--- config.mk ---
export PLATFORM = asap7
export DESIGN_NAME = rf_32_requester_flat
export DESIGN_NICKNAME = d
export VERILOG_FILES = /design/src/rtl/rf_pkg.sv /design/src/rtl/rf_32_requester_if.sv /design/src/rtl/rf_req_timer.sv /design/src/rtl/rf_32_requester.sv /design/src/flat_wrapper.sv
export SDC_FILE = /design/constraint.sdc
export NUM_CORES = 1
export LEC_CHECK = 0
export ABC_CLOCK_PERIOD_IN_PS = 820
export BUFFER_PORTS_ARGS = -buffer_cell BUFx2_ASAP7_75t_R
export CORE_MARGIN = 2
export CORE_UTILIZATION = 54
export CORNER = BC
export DETAILED_ROUTE_END_ITERATION = 16
export GPL_ROUTABILITY_DRIVEN = 0
export PLACE_DENSITY = 0.86
export SLEW_MARGIN = 25
export SYNTH_ARGS = -nofsm -noshare
export SYNTH_HDL_FRONTEND = slang
export SYNTH_SLANG_ARGS = --single-unit
--- constraint.sdc ---
# times in ps, capacitances in fF
create_clock -name clk -period 820 [get_ports clk]
set_input_delay 164 -clock clk [delete_from_list [all_inputs] [get_ports clk]]
set_output_delay 164 -clock clk [all_outputs]
set_load 1 [all_outputs]
--- src/rtl/rf_pkg.sv ---
// Shared widths, on/off levels, requester FSM encoding and the latched command record.
package rf_pkg;
   localparam int REG_SIZE   = 32;
   localparam int INDEX_SIZE = 5;
   localparam int TIMER_W    = 8;

   localparam logic ON  = 1'b1;
   localparam logic OFF = 1'b0;

   typedef enum logic [2:0] {
      ST_IDLE   = 3'd0,
      ST_SETUP  = 3'd1,
      ST_STROBE = 3'd2,
      ST_WAIT   = 3'd3,
      ST_RESP   = 3'd4
   } state_t;

   typedef struct packed {
      logic [INDEX_SIZE-1:0] rs;
      logic [INDEX_SIZE-1:0] rt;
      logic [INDEX_SIZE-1:0] wr_addr;
      logic                  wr_en;
      logic [REG_SIZE-1:0]   wr_data;
   } cmd_t;
endpackage

--- src/rtl/rf_32_requester_if.sv ---
// Command, register-file and response signals of the requester; master is the requester itself.
interface rf_32_requester_if;
   import rf_pkg::*;

   logic                  cmd_valid;
   logic                  cmd_ready;
   logic [INDEX_SIZE-1:0] cmd_rs;
   logic [INDEX_SIZE-1:0] cmd_rt;
   logic [INDEX_SIZE-1:0] cmd_wr_addr;
   logic                  cmd_wr_en;
   logic [REG_SIZE-1:0]   cmd_wr_data;

   logic                  start;
   logic [INDEX_SIZE-1:0] read_addr_s;
   logic [INDEX_SIZE-1:0] read_addr_t;
   logic [INDEX_SIZE-1:0] write_addr;
   logic                  write_enabled;
   logic [REG_SIZE-1:0]   write_data;
   logic                  finish;
   logic [REG_SIZE-1:0]   outA;
   logic [REG_SIZE-1:0]   outB;

   logic                  rsp_valid;
   logic                  rsp_ready;
   logic [REG_SIZE-1:0]   rsp_a;
   logic [REG_SIZE-1:0]   rsp_b;
   logic                  rsp_err;

   modport master (
      input  cmd_valid, cmd_rs, cmd_rt, cmd_wr_addr, cmd_wr_en, cmd_wr_data,
      output cmd_ready,
      output start, read_addr_s, read_addr_t, write_addr, write_enabled, write_data,
      input  finish, outA, outB,
      output rsp_valid, rsp_a, rsp_b, rsp_err,
      input  rsp_ready
   );

   modport slave (
      output cmd_valid, cmd_rs, cmd_rt, cmd_wr_addr, cmd_wr_en, cmd_wr_data,
      input  cmd_ready,
      input  start, read_addr_s, read_addr_t, write_addr, write_enabled, write_data,
      output finish, outA, outB,
      input  rsp_valid, rsp_a, rsp_b, rsp_err,
      output rsp_ready
   );
endinterface

--- src/rtl/rf_req_timer.sv ---
// Shared strobe/timeout down-counter: load wins over decrement, holds at zero.
module rf_req_timer
   import rf_pkg::*;
(
   input  logic               clk,
   input  logic               reset,
   input  logic               load_i,
   input  logic [TIMER_W-1:0] load_val_i,
   input  logic               dec_i,
   output logic               zero_o
);

   logic [TIMER_W-1:0] count_q;
   logic [TIMER_W-1:0] count_d;

   always_comb begin
      count_d = count_q;
      if (load_i) begin
         count_d = load_val_i;
      end else if (dec_i && (count_q != '0)) begin
         count_d = count_q - 1'b1;
      end
   end

   always_ff @(posedge clk or posedge reset) begin
      if (reset) begin
         count_q <= '0;
      end else begin
         count_q <= count_d;
      end
   end

   assign zero_o = (count_q == '0);

endmodule

--- src/rtl/rf_32_requester.sv ---
// Single-outstanding requester: latches a command, strobes the register file, returns read data or a timeout.
//
// state     | meaning
// ST_IDLE   | ready for a command
// ST_SETUP  | fields on register-file ports, start low, one cycle
// ST_STROBE | start high for STROBE_CYCLES cycles
// ST_WAIT   | waiting for finish, abandoned after TIMEOUT_CYCLES
// ST_RESP   | response held until rsp_ready
module rf_32_requester
   import rf_pkg::*;
#(
   parameter int STROBE_CYCLES  = 2,
   parameter int TIMEOUT_CYCLES = 15
) (
   input logic                clk,
   input logic                reset,
   rf_32_requester_if.master  bus
);

   localparam logic [TIMER_W-1:0] STROBE_LOAD  = TIMER_W'(STROBE_CYCLES - 1);
   localparam logic [TIMER_W-1:0] TIMEOUT_LOAD = TIMER_W'(TIMEOUT_CYCLES - 1);

   state_t              state_q, state_d;
   cmd_t                cmd_q, cmd_d;
   logic [REG_SIZE-1:0] rsp_a_q, rsp_a_d;
   logic [REG_SIZE-1:0] rsp_b_q, rsp_b_d;
   logic                rsp_err_q, rsp_err_d;

   logic               tmr_load;
   logic [TIMER_W-1:0] tmr_val;
   logic               tmr_dec;
   logic               tmr_zero;
   logic               busy;

   rf_req_timer u_timer (
      .clk        (clk),
      .reset      (reset),
      .load_i     (tmr_load),
      .load_val_i (tmr_val),
      .dec_i      (tmr_dec),
      .zero_o     (tmr_zero)
   );

   always_comb begin
      state_d   = state_q;
      cmd_d     = cmd_q;
      rsp_a_d   = rsp_a_q;
      rsp_b_d   = rsp_b_q;
      rsp_err_d = rsp_err_q;
      tmr_load  = OFF;
      tmr_val   = STROBE_LOAD;
      tmr_dec   = OFF;

      case (state_q)
         ST_IDLE: begin
            if (bus.cmd_valid) begin
               cmd_d.rs      = bus.cmd_rs;
               cmd_d.rt      = bus.cmd_rt;
               cmd_d.wr_addr = bus.cmd_wr_addr;
               cmd_d.wr_en   = bus.cmd_wr_en;
               cmd_d.wr_data = bus.cmd_wr_data;
               state_d       = ST_SETUP;
            end
         end
         ST_SETUP: begin
            tmr_load = ON;
            tmr_val  = STROBE_LOAD;
            state_d  = ST_STROBE;
         end
         ST_STROBE: begin
            if (tmr_zero) begin
               tmr_load = ON;
               tmr_val  = TIMEOUT_LOAD;
               state_d  = ST_WAIT;
            end else begin
               tmr_dec = ON;
            end
         end
         ST_WAIT: begin
            if (bus.finish) begin
               rsp_a_d   = bus.outA;
               rsp_b_d   = bus.outB;
               rsp_err_d = OFF;
               state_d   = ST_RESP;
            end else if (tmr_zero) begin
               rsp_a_d   = '0;
               rsp_b_d   = '0;
               rsp_err_d = ON;
               state_d   = ST_RESP;
            end else begin
               tmr_dec = ON;
            end
         end
         ST_RESP: begin
            if (bus.rsp_ready) begin
               state_d = ST_IDLE;
            end
         end
         default: state_d = ST_IDLE;
      endcase
   end

   always_ff @(posedge clk or posedge reset) begin
      if (reset) begin
         state_q   <= ST_IDLE;
         cmd_q     <= '0;
         rsp_a_q   <= '0;
         rsp_b_q   <= '0;
         rsp_err_q <= OFF;
      end else begin
         state_q   <= state_d;
         cmd_q     <= cmd_d;
         rsp_a_q   <= rsp_a_d;
         rsp_b_q   <= rsp_b_d;
         rsp_err_q <= rsp_err_d;
      end
   end

   // Outputs decode straight from the async-reset state so reset drops start without a clock.
   assign busy = (state_q == ST_SETUP) || (state_q == ST_STROBE) || (state_q == ST_WAIT);

   assign bus.cmd_ready     = (state_q == ST_IDLE);
   assign bus.start         = (state_q == ST_STROBE);
   assign bus.read_addr_s   = cmd_q.rs;
   assign bus.read_addr_t   = cmd_q.rt;
   assign bus.write_addr    = cmd_q.wr_addr;
   assign bus.write_enabled = cmd_q.wr_en & busy;
   assign bus.write_data    = cmd_q.wr_data;
   assign bus.rsp_valid     = (state_q == ST_RESP);
   assign bus.rsp_a         = rsp_a_q;
   assign bus.rsp_b         = rsp_b_q;
   assign bus.rsp_err       = rsp_err_q;

endmodule

--- src/flat_wrapper.sv ---
// flat-port wrapper written by rule: the top's interface ports become plain ports
module rf_32_requester_flat import rf_pkg::*;
#(
   parameter int STROBE_CYCLES  = 2,
   parameter int TIMEOUT_CYCLES = 15
)
  (clk, reset, bus_cmd_valid, bus_cmd_rs, bus_cmd_rt, bus_cmd_wr_addr, bus_cmd_wr_en, bus_cmd_wr_data, bus_cmd_ready, bus_start, bus_read_addr_s, bus_read_addr_t, bus_write_addr, bus_write_enabled, bus_write_data, bus_finish, bus_outA, bus_outB, bus_rsp_valid, bus_rsp_a, bus_rsp_b, bus_rsp_err, bus_rsp_ready);
  rf_32_requester_if bus_i ();
  input logic clk;
  input logic reset;
  input wire logic [$bits(bus_i.cmd_valid)-1:0] bus_cmd_valid;
  input wire logic [$bits(bus_i.cmd_rs)-1:0] bus_cmd_rs;
  input wire logic [$bits(bus_i.cmd_rt)-1:0] bus_cmd_rt;
  input wire logic [$bits(bus_i.cmd_wr_addr)-1:0] bus_cmd_wr_addr;
  input wire logic [$bits(bus_i.cmd_wr_en)-1:0] bus_cmd_wr_en;
  input wire logic [$bits(bus_i.cmd_wr_data)-1:0] bus_cmd_wr_data;
  output wire logic [$bits(bus_i.cmd_ready)-1:0] bus_cmd_ready;
  output wire logic [$bits(bus_i.start)-1:0] bus_start;
  output wire logic [$bits(bus_i.read_addr_s)-1:0] bus_read_addr_s;
  output wire logic [$bits(bus_i.read_addr_t)-1:0] bus_read_addr_t;
  output wire logic [$bits(bus_i.write_addr)-1:0] bus_write_addr;
  output wire logic [$bits(bus_i.write_enabled)-1:0] bus_write_enabled;
  output wire logic [$bits(bus_i.write_data)-1:0] bus_write_data;
  input wire logic [$bits(bus_i.finish)-1:0] bus_finish;
  input wire logic [$bits(bus_i.outA)-1:0] bus_outA;
  input wire logic [$bits(bus_i.outB)-1:0] bus_outB;
  output wire logic [$bits(bus_i.rsp_valid)-1:0] bus_rsp_valid;
  output wire logic [$bits(bus_i.rsp_a)-1:0] bus_rsp_a;
  output wire logic [$bits(bus_i.rsp_b)-1:0] bus_rsp_b;
  output wire logic [$bits(bus_i.rsp_err)-1:0] bus_rsp_err;
  input wire logic [$bits(bus_i.rsp_ready)-1:0] bus_rsp_ready;
  assign bus_i.cmd_valid = bus_cmd_valid;
  assign bus_i.cmd_rs = bus_cmd_rs;
  assign bus_i.cmd_rt = bus_cmd_rt;
  assign bus_i.cmd_wr_addr = bus_cmd_wr_addr;
  assign bus_i.cmd_wr_en = bus_cmd_wr_en;
  assign bus_i.cmd_wr_data = bus_cmd_wr_data;
  assign bus_cmd_ready = bus_i.cmd_ready;
  assign bus_start = bus_i.start;
  assign bus_read_addr_s = bus_i.read_addr_s;
  assign bus_read_addr_t = bus_i.read_addr_t;
  assign bus_write_addr = bus_i.write_addr;
  assign bus_write_enabled = bus_i.write_enabled;
  assign bus_write_data = bus_i.write_data;
  assign bus_i.finish = bus_finish;
  assign bus_i.outA = bus_outA;
  assign bus_i.outB = bus_outB;
  assign bus_rsp_valid = bus_i.rsp_valid;
  assign bus_rsp_a = bus_i.rsp_a;
  assign bus_rsp_b = bus_i.rsp_b;
  assign bus_rsp_err = bus_i.rsp_err;
  assign bus_i.rsp_ready = bus_rsp_ready;
  rf_32_requester #(.STROBE_CYCLES(STROBE_CYCLES), .TIMEOUT_CYCLES(TIMEOUT_CYCLES)) u_core (.clk(clk), .reset(reset), .bus(bus_i));
endmodule
==> results of run 1 <==
==> worst reg2reg max path, delay by kind of cell, from the launching register on <==
family                 cells  stage delay (ps)
DFF                        1               59
buffers and inverters      1               44
AOI/OAI and AO/OA          2              108
and+or+nand+nor            2               60
==> how the worst max path moves through the flow <==
| stage | start | to | cells past startpoint |
|---|---|---|---|
| 5_1_grt | u_core.state_q[2] | bus_cmd_ready | 3 |
| 3_3_place_gp | bus_cmd_valid | u_core.bus.write_data[25] | 3 |
| 4_1_cts | u_core.state_q[2] | bus_cmd_ready | 3 |
| 6_report | u_core.state_q[2] | bus_cmd_ready | 3 |
| 2_1_floorplan | reset | u_core.bus.read_addr_s[0] | 1 |
| 3_5_place_dp | bus_cmd_valid | u_core.bus.write_data[23] | 4 |
==> cell families after synthesis <==
| group | count (synthesis) |
|---|---|
| flops | 124 |
| simple gates | 33 |
| other cells | 1 |
| compound gates | 174 |
| buf+inv | 201 |
| xor+xnor | 3 |
==> flip-flops by register name, summed over array words and instances (netlist names), 3 cells and up <==
name / cells
u_core.bus.write_data: 32
u_core.bus.rsp_a: 32
u_core.bus.rsp_b: 32
u_core.u_timer.count_q: 8
u_core.bus.read_addr_t: 5
u_core.state_q: 3
u_core.bus.read_addr_s: 5
u_core.bus.write_addr: 5
==> cells in the mapped netlist <==
library cell  count  area share [%]
INVx1           122             6.5
AND4x2            3            0.43
OA211x2           2            0.28
OR3x2             1            0.12
NAND2x2           1            0.18
BUFx3             2            0.21
AO21x1           55             5.9
OR3x1             3            0.32
AOI21x1           1            0.14
AO22x2           50             8.9
NAND2x1           4            0.43
XOR2x2            3            0.59
AND2x2            2            0.21
AO22x1           15             2.4
AND5x1            2            0.28
AND3x1            8            0.85
BUFx2            70             6.2
OAI22x1           1            0.18
DFFASRHQNx1     124              57
OR2x2             1            0.11
BUFx6f            7             1.2
NOR2x1            8            0.85
TIEHIx1           1           0.053
OAI21x1           1            0.14
OA21x2           49             6.1
==> through the flow <==
step	power (mW)	std cells	cell area (um^2)	hold WS (ps)	setup WS, ps
after floorplan	0.8488	659	87.33	42.15	425.7
after global placement	0.9452	906	101.0	43.68	406.6
after detailed placement	0.9599	908	101.3	43.10	451.7
after CTS	1.200	939	106.2	45.08	428.4
after global routing	1.236	939	106.2	46.69	417.2
final	1.194	939	106.2	45.60	425.5
==> report_power, final <==
part	switching (mW)	total [mW]	internal, mW
clock network	0.0888	0.240	0.151
logic	0.252	0.537	0.285
registers	0.0403	0.418	0.378
total	0.381	1.19	0.813
==> final cells by class <==
| type | count | share of cell area, % |
|---|---|---|
| Sequential cell | 124 | 44.27 |
| Multi-Input combinational cell | 210 | 21.91 |
| Timing Repair Buffer | 238 | 16.59 |
| Tie cell | 124 | 5.108 |
| Inverter | 122 | 5.053 |
| Clock buffer | 26 | 4.229 |
| Tap cell | 90 | 2.472 |
| Clock inverter | 5 | 0.3707 |
==> metal layers <==
layer | vias up | global-route usage (%) | wire length, um
M1 | 2160 | - | -
M7 | - | 0 | 0
M5 | 0 | 5.362 | 191
M3 | 540 | 17.23 | 908
M2 | 3198 | 19.07 | 664
M4 | 158 | 4.615 | 299
M6 | 0 | 0 | 0
==> summary.md, run 1 <==
| Metric | Value |
|---|---|
| Hold path start | u_core.u_timer.count_q[7] |
| Outcome | finished, final reports clean |
| Area share of xor/xnor cells in the synthesized design | 0.5871% |
| Critical Path Fanout Max | 50 |
| Hold Path Depth | 2 |
| Detail Route Antenna Nets | 0 |
| Utilization after layout | 71.30% |
| TritonCTS clock tree | done |
| Buffers on Ports | 232 |
| CTS buffer count | 17 |
| Setup CP Type | reg2out |
| Final Setup Violations | 0 |
| R2R setup slack | ~540 ps |
| Worst R2R Path Depth | 5 |
| First-pass DRT Iterations | 5 |
| CTS H-tree depth | 4 |
| Worst R2R Start | u_core.u_timer.count_q[0] |
| Row count | 45 |
| Die W | 16.32 um |
| Max-slew violations | 0 |
| Worst Hold Endpoint | u_core.u_timer.count_q[7] |
| Post-route DRC | 0 |
| Final nets | 954 |
| Synthesized area | 81.95 um^2 |
| Initial core utilization | 55.03% |
| R2R Path End | u_core.bus.rsp_a[2] |
| Vias | 6056 |
| Synth Instances | between 500 and 600 |
| Worst-case clock skew | around 7.3 ps |
| Via density per instance | roughly 6.4 |
| Worst Tran Pin Value | ~180 ps |
| Critical Path RT | 656 ps |
| Final min period | between 300 and 400 ps |
| Die ar. | 266.3 um^2 |
| Mapped Avg Cell Area | 0.1529 um^2 |
| GRT Residual Overflow | 0 |
| First-pass GRT wire length | 3.106 mm |
| Iteration-0 DRC Markers | 183 |
| CTS clk-pin slew, worst paths | 10 ps |
| Diode count | 0 |
| P_leak | 45.45 nW |
| Highest clock rate | roughly 2500 MHz |
| Arrival @ worst endpoint | 231 ps |
| Max Root-Sink Buffers | 2 |
| Layout area overhead | 29.57% |
| RSZ-0062 raised after global routing | no |
| Tightest Hold Check Type | reg2reg |
| DR WL/cell | 2.197 um |
| Sequential share of the synthesized area | a little under three fifths |
| FF/Latch Area | 47.01 um^2 |
| Die H | 16.32 um |
| Yosys cell types | 25 |
| #FFs+latches synth | 124 |
| CP delay by family, top | buffers and inverters |
| Fin crit share | between 40% and 50% |
| Ports | 233 |
| Critical Path Sink Type | output pin |
| Largest family of logic cells by synthesized area | compound AO/OA/AOI/OAI gates |
| CP max stage delay | 60 ps |
| Area occupied by multi-input gates | 23.27 um^2 |
| Crit-path cells | AND3x1 > BUFx3 > BUFx2 |
| CTS root buf | BUFx4 |
| Final wirelength | 2.063 mm |
| Post-route setup TNS | 0 ps |
| Post-DP HPWL | roughly 1.6 mm |
| Setup crit start kind | flop |
| Crit path buf inv count | 2 |
| Cell area power density | about 11000 nW/um^2 |
| Share of cells above drive strength 1 | 44.99% |
| Peak VDD IR | approximately 3000 uV |
| Number of global-route vias before repair | 5716 |
| Worst path slowest cell | DFFASRHQNx1 |
| Adder-cell share of the synthesized area | 0% |
| Post-synthesis compound-gate area fraction | 24.02% |
| Post-CTS Hold Fix Bufs | 0 |
| Tot GR Track Use | 9.325% |
| Core Region | 148.9 um^2 |
| Worst skew pair latency | 64 ps |
| Max-cap viol count | 0 |
| Largest net degree at the start of global routing | 76 |
| Simple-Gate Fraction of Synth Area | 3.789% |
| Hold Fails Final Rpt | 0 |
| Post-CTS sizing | 0 |
| Rel. slew slack | 42.61% |
| Fillers | 701 |
| Clock Sinks | approximately 120 |
| Most common cell after layout, fill and taps aside | BUFx2 |
| Postcts setup bufs | 0 |
| YS warnings | 1 |
| Commonest cells after routing, fill and taps aside | BUFx2, DFFASRHQNx1, TIEHIx1 |
No activity file was read; power rests on OpenSTA's default activity.
==> run 2: changes to the inputs <==
- ABC_CLOCK_PERIOD_IN_PS: 820 -> 380
- CORE_UTILIZATION: 54 -> 51
- PLACE_DENSITY: 0.86 -> 0.82
- clock period: 820 -> 380 ps (I/O delays scaled with it)
==> run 2 against run 1 <==
Effect of this change:
- combinational power grew 110%
- worst hold slack worse by 19 ps
- non-clock buffer count up 1
- clock skew is 3.9 ps lower
- final area increased by 0.22%
- utilization shrank 3.2 points
- critical path depth fell by 1
- sequential power rose by 120%
- sequential cell count unchanged
- largest power group unchanged
- final cell count is 0.43% higher
- count of clock-buffer cells in the layout shrank 2
- wire length is 1.5% higher
==> summary.md, run 2 (synthesis gave the netlist of run 1 again) <==
| Metric | Value |
|---|---|
| Outcome | finished, final reports clean |
| Setup crit start kind | flop |
| Vias | between 6000 and 7000 |
| CTS clk-pin slew, worst paths | 13 ps |
| Critical Path Sink Type | output pin |
| Top Metal Used | M5 |
| Ports | 233 |
| Post-route DRC | 0 |
| Die H | 16.68 um |
| Detail Route Antenna Nets | 0 |
| Initial core utilization | 52.44% |
| RSZ-0062 raised after global routing | no |
| Clock Sinks | 124 |
| Iteration-0 DRC Markers | 184 |
| TritonCTS clock tree | done |
| CTS H-tree depth | 4 |
| Placed Cells | approximately 910 |
| Rel. slew slack | 54.46% |
| Row count | 46 |
| Tot GR Track Use | under 10% |
| M3 Routed Length | 878 um |
| Wire length on M2 | approximately 670 um |
| Most common cell after layout, fill and taps aside | BUFx2 |
| Buffers on Ports | 232 |
| Number of global-route vias before repair | 5705 |
| CTS root buf | BUFx4 |
| Hold Fails Final Rpt | 0 |
| Crit-path cells | AND3x1 > BUFx2 |
| P_sw | 0.8385 mW |
| Max-slew violations | 0 |
| DR WL/cell | 2.220 um |
| Fin crit share | 81.67% |
| Worst path slowest cell | AND3x1 |
| Postcts setup bufs | 0 |
| Highest clock rate | 3222 MHz |
| Final Setup Violations | 0 |
| Arrival @ worst endpoint | 234 ps |
| Share of cells above drive strength 1 | between 40% and 50% |
| CP max stage delay | 77 ps |
| GRT Residual Overflow | 0 |
| P_leak | 45.46 nW |
| Largest net degree at the start of global routing | a little under 60 |
| Worst skew pair latency | 61 ps |
| Final min period | 310.3 ps |
| Power share of the clock group | roughly a fifth |
| Post-CTS Hold Fix Bufs | 0 |
| Detail Route M4 WL | 333 um |
| First-pass DRT Iterations | 4 |
| Via density per instance | 6.454 |
| Setup CP Type | reg2out |
| Post-CTS sizing | 0 |
| Cell area power density | 24350 nW/um^2 |
| Comb pwr share | 44.6% |
| Max Root-Sink Buffers | 2 |
| Non-filler cells, final | around 940 |
| Final nets | 955 |
| Commonest cells after routing, fill and taps aside | BUFx2, DFFASRHQNx1, TIEHIx1 |
| Peak VDD IR | 6092 uV |
| Post-DP HPWL | approximately 1.7 mm |
| Pint | around 1.8 mW |
| Core Region | 156.3 um^2 |
| Sequential share of power | 34.8% |
| Max-cap viol count | 0 |
| Post-route setup TNS | 0 ps |
| Die W | roughly 17 um |
| Final wirelength | between 2 and 2.5 mm |
| Worst Tran Pin Value | 145.7 ps |
| Tightest Hold Check Type | in2reg |
| Worst-case clock skew | ~3.4 ps |
| First-pass GRT wire length | 3.181 mm |
| Critical Path Fanout Max | 26 |
| Die ar. | 278.1 um^2 |
| Critical Path RT | 304 ps |
| Layout area overhead | 29.85% |
| CTS buffer count | 17 |
| Diode count | 0 |
| Sw Share | about a third |
## run 2: worst paths after layout
check                                          start                        end  slack, ps  cells after the start
max                                u_core.state_q[2]              bus_cmd_ready         70                      2
min                                      bus_outA[6]        u_core.bus.rsp_a[6]         27                      2
max reg2reg                u_core.u_timer.count_q[0]       u_core.bus.rsp_b[13]        113                      5
min reg2reg                u_core.u_timer.count_q[7]  u_core.u_timer.count_q[7]         46                      2
max in group asynchronous                      reset       u_core.bus.rsp_a[14]        234                      3
min in group asynchronous                      reset       u_core.bus.rsp_a[17]         36                      2
## run 2: per-layer routing
| layer | vias up | track usage [%] |
|---|---|---|
| M5 | 0 | 6.013 |
| M6 | 0 | 0 |
| M2 | 3174 | 18.22 |
| M4 | 163 | 5.536 |
| M1 | 2163 | - |
| M7 | - | 0 |
| M3 | 586 | 15.74 |
## run 2: area by class of cell
type,instances,area (um^2)
Clock buffer,24,4.403
Clock inverter,8,0.6853
Fill cell,751,49.85
Inverter,122,5.365
Multi-Input combinational cell,210,23.27
Sequential cell,124,47.01
Tap cell,92,2.683
Tie cell,124,5.424
Timing Repair Buffer,239,17.58
## run 2: through the flow
| stage | utilization [%] | power (mW) | setup slack (ps) | hold slack (ps) | instance area [um^2] |
|---|---|---|---|---|---|
| global route | 68.10 | 2.682 | 59.69 | 23.51 | 106.4 |
| detailed placement | 64.84 | 2.070 | 123.4 | 44.53 | 101.3 |
| global placement | 64.84 | 2.041 | 131.0 | 44.23 | 101.3 |
| CTS | 68.10 | 2.604 | 68.69 | 26.01 | 106.4 |
| floorplan | - | 1.832 | 73.72 | 42.15 | 87.33 |
| finish | 68.10 | 2.591 | 69.66 | 27.02 | 106.4 |
## run 2: worst max-delay path, delay by kind of cell (launching register included)
family,cells,cell delay (ps)
and+or+nand+nor,1,77
DFF,1,60
buffers and inverters,1,30
## run 2: power groups by stage
stage / logic [mW] / clock network (mW) / registers (mW)
6_report: 1.15 / 0.536 / 0.901
5_1_grt: 1.21 / 0.557 / 0.912
4_1_cts: 1.16 / 0.540 / 0.902
3_5_place_dp: 1.16 / 0 / 0.912
3_3_place_gp: 1.13 / 0 / 0.908
2_1_floorplan: 0.932 / 0 / 0.899
==> run 3: changes to the inputs <==
- ABC_CLOCK_PERIOD_IN_PS: 380 -> 250
- CORE_UTILIZATION: 51 -> 46
- PLACE_DENSITY: 0.82 -> 0.78
- clock period: 380 -> 250 ps (I/O delays scaled with it)
==> run 3 against run 2 <==
Effect of this change:
- first-iteration DRC count down 13%
- critical path type unchanged
- via count grew 5.6%
- clock skew rose by 0.44 ps
==> summary.md, run 3 (synthesis gave the netlist of run 1 again) <==
| Metric | Value |
|---|---|
| Peak VDD IR | 9297 uV |
| CTS root buf | BUFx4 |
| Non-filler cells, final | 1046 |
| Post-route DRC | 0 |
| CTS clk-pin slew, worst paths | 12 ps |
| Detail Route Antenna Nets | 0 |
| Critical Path Fanout Max | 25 |
| Max-cap viol count | 0 |
| Worst skew pair latency | 62 ps |
| Core Region | 172.2 um^2 |
| Final Setup Violations | 0 |
| Area occupied by multi-input gates | approximately 23 um^2 |
| Cell area after layout | about 110 um^2 |
| Post-DP HPWL | 1.607 mm |
| Die H | 17.35 um |
| Most common cell after layout, fill and taps aside | BUFx2 |
| Post-DP Area | between 100 and 150 um^2 |
| Ports | 233 |
| Vias | 6425 |
| CTS H-tree depth | 4 |
| Hold Fails Final Rpt | 0 |
| Tot GR Track Use | roughly 8.2% |
| M3 usage | 12.91% |
| Crit-path cells | AND3x4 > BUFx12f > BUFx2 |
| First-pass DRT Iterations | 4 |
| Tightest Hold Check Type | in2reg |
| Max Root-Sink Buffers | 2 |
| Fillers | 821 |
| Worst Tran Pin Value | 98.02 ps |
| Highest clock rate | ~4200 MHz |
| Max-slew violations | 0 |
| Fin crit share | 96.27% |
| GRT Max-Usage Layer | M2 |
| Outcome | finished, final reports clean |
| Worst path slowest cell | DFFASRHQNx1 |
| FF/Latch Area | 47.01 um^2 |
| Clock Sinks | 124 |
| Die W | around 17 um |
| First-pass GRT wire length | just over 3 mm |
| Die ar. | 300.9 um^2 |
| Iteration-0 DRC Markers | 161 |
| CP delay by family, top | flip-flops |
| Number of global-route vias before repair | 5437 |
| Diode count | 0 |
| Final nets | 1054 |
| Setup CP Type | reg2out |
| Final min period | 240.7 ps |
| Setup crit start kind | flop |
| Post-route setup TNS | 0 ps |
| Final wirelength | between 2 and 2.5 mm |
| Critical Path RT | 200 ps |
| Row count | 48 |
| Arrival @ worst endpoint | 191 ps |
| GRT Residual Overflow | 0 |
| Largest net degree at the start of global routing | 48 |
| Cell area power density | 34980 nW/um^2 |
| Via density per instance | 6.142 |
| Critical Path Sink Type | output pin |
| DR WL/cell | approximately 2.1 um |
| CTS buffer count | 17 |
| TritonCTS clock tree | done |
| Worst-case clock skew | 3.867 ps |
| RSZ-0062 raised after global routing | no |
| Rel. slew slack | 69.37% |
| Buffers on Ports | 232 |
| CP max stage delay | 58 ps |
| GR Util M2 | between 10% and 20% |
| M4 Usage GRT | 6.277% |
| Layout area overhead | 39.99% |
| Crit path buf inv count | 2 |
| P_leak | 50.70 nW |
| Commonest cells after routing, fill and taps aside | BUFx2, DFFASRHQNx1, TIEHIx1 |
| Placed Cells | 922 |
| Share of cells above drive strength 1 | 50.95% |
| Initial core utilization | 47.60% |
run 3: worst paths after layout:
check,cells past startpoint,slack [ps],start,endpoint
max,3,9,u_core.state_q[0],bus_cmd_ready
min in group asynchronous,3,7,reset,u_core.bus.rsp_b[27]
max in group asynchronous,4,176,reset,u_core.bus.write_data[7]
min reg2reg,2,45,u_core.u_timer.count_q[7],u_core.u_timer.count_q[7]
min,2,2,bus_cmd_wr_data[20],u_core.bus.write_data[20]
max reg2reg,5,39,u_core.u_timer.count_q[0],u_core.bus.rsp_a[22]
run 3: report_power, final:
group	internal [mW]	switching (mW)	total, mW
logic	0.980	0.844	1.82
clock network	0.467	0.355	0.822
registers	1.24	0.129	1.37
total	2.68	1.33	4.01
run 3: worst reg2reg max path: cells and delay by family (launching register included):
kind	cells	stage delay, ps
AO/OA/AOI/OAI	2	64
flip-flops	1	59
AND/OR/NAND/NOR	2	58
buffers and inverters	1	23
run 3: stage by stage:
| step | hold slack, ps | util, % | power [mW] | setup WS (ps) |
|---|---|---|---|---|
| 3_5_place_dp | 44.20 | 59.42 | 3.153 | 52.92 |
| 5_1_grt | 0.02632 | 66.64 | 4.151 | 2.738 |
| 2_1_floorplan | 42.15 | - | 2.779 | 72.46 |
| 3_3_place_gp | 44.39 | 59.42 | 3.134 | 55.50 |
| 6_report | 1.932 | 66.64 | 4.013 | 9.324 |
| 4_1_cts | 0.005947 | 63.16 | 3.980 | 2.411 |
run 3: area by class of cell:
type                            instances  area share, %
Clock buffer                           19          3.342
Clock inverter                         13          1.449
Multi-Input combinational cell        210          20.38
Inverter                              122          4.677
Tie cell                              124          4.727
Timing Repair Buffer                  338          22.01
Sequential cell                       124          40.97
Tap cell                               96          2.440
run 3: routing by layer:
metal	routed length, um	vias to the layer above
M5	148	0
M4	370	106
M6	0	0
M1	-	2361
M3	894	569
M7	0	-
M2	771	3389
run 3: timing repair:
action / in CTS / in global routing
setup endpoints to repair: 0 / 1
setup buffers: 0 / 0
hold buffers: 13 / 79
gates resized for setup: 0 / 3
hold endpoints to repair: 25 / 79
